==> src/rtl/traffic_sink.sv <==
// Ejection-side packet consumer: accepts one packet at a time over rec_req/rec_ack,
// checks flit order, destination and body length, and keeps latency and saturating statistics.
module traffic_sink #(
  parameter int FLIT_SIZE  = 32,
  parameter int X_ADDR     = 0,
  parameter int Y_ADDR     = 0,
  parameter int BODY_COUNT = 2,
  parameter int TIMEOUT    = 64,
  parameter int CNT_W      = 16
) (
  input  logic                 clk,
  input  logic                 reset,
  input  logic                 i_enable,
  input  logic                 i_rec_req,
  output logic                 o_rec_ack,
  input  logic [FLIT_SIZE-1:0] i_flit,
  output logic                 o_pkt_done,
  output logic                 o_err,
  output logic [2:0]           o_err_code,
  output logic [15:0]          o_last_latency,
  output logic [CNT_W-1:0]     o_pkt_count,
  output logic [CNT_W-1:0]     o_flit_count,
  output logic [CNT_W-1:0]     o_err_count,
  output logic [1:0]           o_dbg_state
);

  // Handshake: o_rec_ack is a decode of the registered state, so it is high exactly
  // while the sink owns the port; a flit is consumed on every rising edge with
  // o_rec_ack=1, and a flit with its valid bit clear is a bubble.
  typedef enum logic [1:0] {
    IDLE      = 2'd0,
    WAIT_HEAD = 2'd1,
    BODY      = 2'd2,
    DRAIN     = 2'd3
  } state_t;

  localparam logic [1:0] TY_HEAD = 2'd1;
  localparam logic [1:0] TY_BODY = 2'd2;
  localparam logic [1:0] TY_TAIL = 2'd3;

  localparam logic [2:0] ERR_SEQ     = 3'd1;
  localparam logic [2:0] ERR_DEST    = 3'd2;
  localparam logic [2:0] ERR_LEN     = 3'd3;
  localparam logic [2:0] ERR_TIMEOUT = 3'd4;

  localparam int          TW     = $clog2(TIMEOUT + 1);
  localparam logic [TW-1:0] TMAX = TW'(TIMEOUT - 1);
  localparam logic [7:0]  BC     = 8'(BODY_COUNT);
  localparam logic [3:0]  X_EXP  = 4'(X_ADDR);
  localparam logic [3:0]  Y_EXP  = 4'(Y_ADDR);

  state_t          state, state_d;
  logic [7:0]      bodycnt, bodycnt_d;
  logic [TW-1:0]   timer, timer_d;
  logic [15:0]     cycle_cnt;
  logic            err_fire;
  logic [2:0]      err_code_d;
  logic            accept;

  logic            f_valid;
  logic [1:0]      f_type;
  logic [3:0]      f_x;
  logic [3:0]      f_y;
  logic [15:0]     f_payload;
  logic            unused_flit_bits;

  assign f_valid   = i_flit[FLIT_SIZE-1];
  assign f_type    = i_flit[FLIT_SIZE-2 -: 2];
  assign f_x       = i_flit[FLIT_SIZE-4 -: 4];
  assign f_y       = i_flit[FLIT_SIZE-8 -: 4];
  assign f_payload = i_flit[15:0];
  assign unused_flit_bits = ^i_flit[FLIT_SIZE-12:16];

  assign o_rec_ack   = (state != IDLE);
  assign o_dbg_state = state;

  always_comb begin
    state_d    = state;
    bodycnt_d  = bodycnt;
    timer_d    = timer;
    err_fire   = 1'b0;
    err_code_d = 3'd0;
    accept     = 1'b0;
    case (state)
      IDLE: begin
        timer_d = '0;
        if (i_rec_req && i_enable) state_d = WAIT_HEAD;
      end
      default: begin
        if (!f_valid) begin
          // Bubbles age the packet; DRAIN gives up silently since its error is already reported.
          if (timer == TMAX) begin
            timer_d = '0;
            state_d = IDLE;
            if (state != DRAIN) begin
              err_fire   = 1'b1;
              err_code_d = ERR_TIMEOUT;
            end
          end else begin
            timer_d = timer + TW'(1);
          end
        end else begin
          timer_d = '0;
          case (state)
            WAIT_HEAD: begin
              if (f_type == TY_HEAD) begin
                if (f_x == X_EXP && f_y == Y_EXP) begin
                  state_d   = BODY;
                  bodycnt_d = 8'd0;
                end else begin
                  state_d    = DRAIN;
                  err_fire   = 1'b1;
                  err_code_d = ERR_DEST;
                end
              end else begin
                state_d    = DRAIN;
                err_fire   = 1'b1;
                err_code_d = ERR_SEQ;
              end
            end
            BODY: begin
              case (f_type)
                TY_BODY: begin
                  if (bodycnt == BC) begin
                    state_d    = DRAIN;
                    err_fire   = 1'b1;
                    err_code_d = ERR_LEN;
                  end else begin
                    bodycnt_d = bodycnt + 8'd1;
                  end
                end
                TY_TAIL: begin
                  state_d = IDLE;
                  if (bodycnt == BC) begin
                    accept = 1'b1;
                  end else begin
                    err_fire   = 1'b1;
                    err_code_d = ERR_LEN;
                  end
                end
                default: begin
                  state_d    = DRAIN;
                  err_fire   = 1'b1;
                  err_code_d = ERR_SEQ;
                end
              endcase
            end
            DRAIN: begin
              if (f_type == TY_TAIL) state_d = IDLE;
            end
            default: state_d = IDLE;
          endcase
        end
      end
    endcase
  end

  always_ff @(posedge clk) begin
    if (reset) begin
      state          <= IDLE;
      bodycnt        <= 8'd0;
      timer          <= '0;
      cycle_cnt      <= 16'd0;
      o_pkt_done     <= 1'b0;
      o_err          <= 1'b0;
      o_err_code     <= 3'd0;
      o_last_latency <= 16'd0;
      o_pkt_count    <= '0;
      o_flit_count   <= '0;
      o_err_count    <= '0;
    end else begin
      state      <= state_d;
      bodycnt    <= bodycnt_d;
      timer      <= timer_d;
      cycle_cnt  <= cycle_cnt + 16'd1;
      o_pkt_done <= accept;
      o_err      <= err_fire;
      if (err_fire) begin
        o_err_code <= err_code_d;
        if (o_err_count != '1) o_err_count <= o_err_count + CNT_W'(1);
      end
      if (accept) begin
        o_last_latency <= cycle_cnt - f_payload;
        if (o_pkt_count != '1) o_pkt_count <= o_pkt_count + CNT_W'(1);
      end
      if (state != IDLE && f_valid && o_flit_count != '1)
        o_flit_count <= o_flit_count + CNT_W'(1);
    end
  end

endmodule

==> config.mk <==
export PLATFORM = asap7
export DESIGN_NAME = traffic_sink
export DESIGN_NICKNAME = d
export VERILOG_FILES = /design/src/rtl/traffic_sink.sv
export SDC_FILE = /design/constraint.sdc
export NUM_CORES = 1
export LEC_CHECK = 0
export BUFFER_PORTS_ARGS = -buffer_cell BUFx2_ASAP7_75t_R
export CAP_MARGIN = 40
export CORE_MARGIN = 2
export CORE_UTILIZATION = 49
export CORNER = TC
export DETAILED_ROUTE_END_ITERATION = 7
export HOLD_SLACK_MARGIN = 12.0
export PLACE_DENSITY = 0.72
export SLEW_MARGIN = 40
export SYNTH_ARGS = -nofsm -noshare
export SYNTH_HDL_FRONTEND = slang
export SYNTH_SLANG_ARGS = --single-unit
==> constraint.sdc <==
# times in ps, capacitances in fF
create_clock -name clk -period 400 [get_ports clk]
set_input_delay 80 -clock clk [delete_from_list [all_inputs] [get_ports clk]]
set_output_delay 80 -clock clk [all_outputs]
set_load 3 [all_outputs]
==> results.txt <==
IO Pins = 108
Actual slew at the worst max-slew pin = 140 ps
Buffer levels on the longest clock path = 2
TritonCTS buffer count = 9
Placed cell area = 91.3 um^2
Count of different cell masters after synthesis = 35
Area Overhead vs Synth = 13.5%
Part of the cycle the worst path needs = 0.925
Commonest cells post-synth = 102 x DFFHQNx1, 94 x INVx1, 57 x AND3x1, 46 x NAND2x1, 43 x AO21x1
Worst slack, placed = 24.1 ps
HPWL Detailed = 1300 um
Worst Path Max Fanout = 18
Post-route cell area = 92.8 um^2
Critical path startpoint category = register
Post-route ant nets = 0
Count leader, synth = DFFHQNx1
Max cap viols = 0
GR M3 Demand/Resource = 0.142
Cells after synthesis = 657
Min cycle time layout = 370 ps
Worst-path clk slew = 28 ps
Post-Syn Area = 81.8 um^2
Core area = 163 um^2
Antenna cells = 0
Status = finished, final reports clean
M2 Use GR = 0.150
Grt ovf = 0
Slew headroom = 0.564
Die Width = 16.9 um
Syn Area/Cell = 0.124 um^2
Final WS setup = 30.1 ps
CP startpoint = o_err_count[3]$_SDFFE_PP0P_
Via/cell ratio = 6.91
GRT M4 Usage = 0.0347
Number of cell rows = 47
GR Util All Layers = 0.0709
Setup bufs post-CTS = 0
Busiest metal layer after global routing = M2
Via count = 5917
First-pass GRT wire length = 2690 um
Port Buf Inserts = 102
Vias in the first global route = 5603
Asr flop ratio synth = 0
Reg2reg start = o_err_count[3]$_SDFFE_PP0P_
Hold buffers post-CTS = 0
Clock Skews = 4.25 ps
Number of H-tree levels = 3
Final slew viol count = 0
PostCTS Resize Cnt = 0
CTS tree = done
Largest net degree at the start of global routing = 42
YS warnings = 1
HP Class = input pin to register
Clk sinks = 102
Synth top area cells = DFFHQNx1 36%, AND3x1 6.1%, INVx1 5.0%
Pwr Density = 5780 nW/um^2
Critical Path RT = 462 ps
Arrival time worst endpoint = 432 ps
# DRC = 0
Synth area leader = DFFHQNx1
Final Hold Fails = 0
P_leak = 89.3 nW
# setup viols final = 0
Per-cell routed wire length = 1.96 um
Routability cong. = 0.559
FF+latch count, synth = 102
Min-delay src = reset
Syn Nets = 694
Layout cell share with drive strength beyond 1 = 0.378
CP Class = register to register
FMAX = 2.70 GHz
Unrepaired setup endpoints after global routing = false
Die Footprint = 286 um^2
Top-area cell type share of the netlist area = 0.364
Part of the Yosys area used for sequential elements = 0.364
Fill cells = 890
Nets@finish = 794
Starting Density = 0.502
CP endpoint kind = register
Detailed router's first-iteration violation count = 161
Maximum vdd ir drop = 2470 uV
Clock Tree Root = BUFx4
1st-pass router iterations = 4
Worst skew pair latency = 66 ps
Final wirelength = 1670 um
Top_reg_cell synth = DFFHQNx1
Die Ht = 16.9 um
Setup TNS = 0 ps
==> per-layer routing <==
metal	vias to the layer above	part of all wire	routed length, um
M5	0	0.036	61
M1	2418	-	-
M6	0	0	0
M3	283	0.48	810
M4	59	0.099	166
M7	-	0	0
M2	3157	0.38	637
==> metrics by stage <==
stage / total power [mW] / util / hold slack (ps) / cells
5_1_grt: 0.550 / 0.569 / 52.3 / 856
3_3_place_gp: 0.389 / 0.560 / 55.2 / 840
2_1_floorplan: 0.374 / - / 52.8 / 657
6_report: 0.536 / 0.569 / 55.0 / 856
4_1_cts: 0.539 / 0.569 / 54.3 / 856
3_5_place_dp: 0.390 / 0.560 / 55.9 / 840
==> worst paths after layout <==
check                             endpoint  cells past startpoint  slack (ps)
min          o_flit_count[15]$_SDFFE_PP0P_                      2          55
min reg2reg  o_flit_count[15]$_SDFFE_PP0P_                      1          55
max reg2reg    o_err_count[6]$_SDFFE_PP0P_                      7          30
max            o_err_count[6]$_SDFFE_PP0P_                      7          30
==> placed cells by master, fill, tap and decap left out, types with 20 or more instances in the layout <==
cell      count
OR3x1        29
XNOR2x2      24
AND3x1       57
INVx1        93
OR4x1        20
AO21x1       43
NAND2x1      46
DFFHQNx1    102
XOR2x2       22
NOR2x1       20
AND2x2       23
BUFx2       105
OR2x2        30
OA211x2      21
==> kinds of logic (layout without fill, tap and decap cells) <==
group	after synthesis	after routing	synth area share
simple gates	253	253	0.285
buf+inv	125	230	0.0786
compound gates	121	121	0.165
flops	102	102	0.364
xor+xnor	46	46	0.0902
fa+ha+maj	10	10	0.0169
==> power breakdown <==
group	total [mW]	internal, mW	switching [mW]
registers	0.308	0.304	0.00330
clock network	0.160	0.0616	0.0984
logic	0.0684	0.0312	0.0371
==> registers in the layout, summed over array words and instances (netlist names) <==
| signal | cells |
|---|---|
| o_flit_count | 16 |
| o_err_count | 16 |
| o_err | 1 |
| cycle_cnt | 16 |
| o_err_code | 3 |
| timer | 7 |
| bodycnt | 8 |
| o_pkt_done | 1 |
| o_pkt_count | 16 |
| o_last_latency | 16 |
| o_dbg_state | 2 |
==> cell type report <==
cell class | count | area, um^2 | share of cell area
Clock inverter | 3 | 0.219 | 0.00236
Multi-Input combinational cell | 430 | 45.6 | 0.491
Clock buffer | 13 | 1.34 | 0.0144
Tap cell | 94 | 2.74 | 0.0295
Timing Repair Buffer | 119 | 8.98 | 0.0967
Sequential cell | 102 | 29.7 | 0.320
Inverter | 95 | 4.18 | 0.0451
==> critical path: stages, from the launching register on <==
cell and delay [ps]:
DFFHQNx1 64, OR5x1 70, OR4x1 62, NOR3x1 23, INVx1 10, OA211x2 66
AO21x1 33, OA211x2 35
No activity file was read; power rests on OpenSTA's default activity.
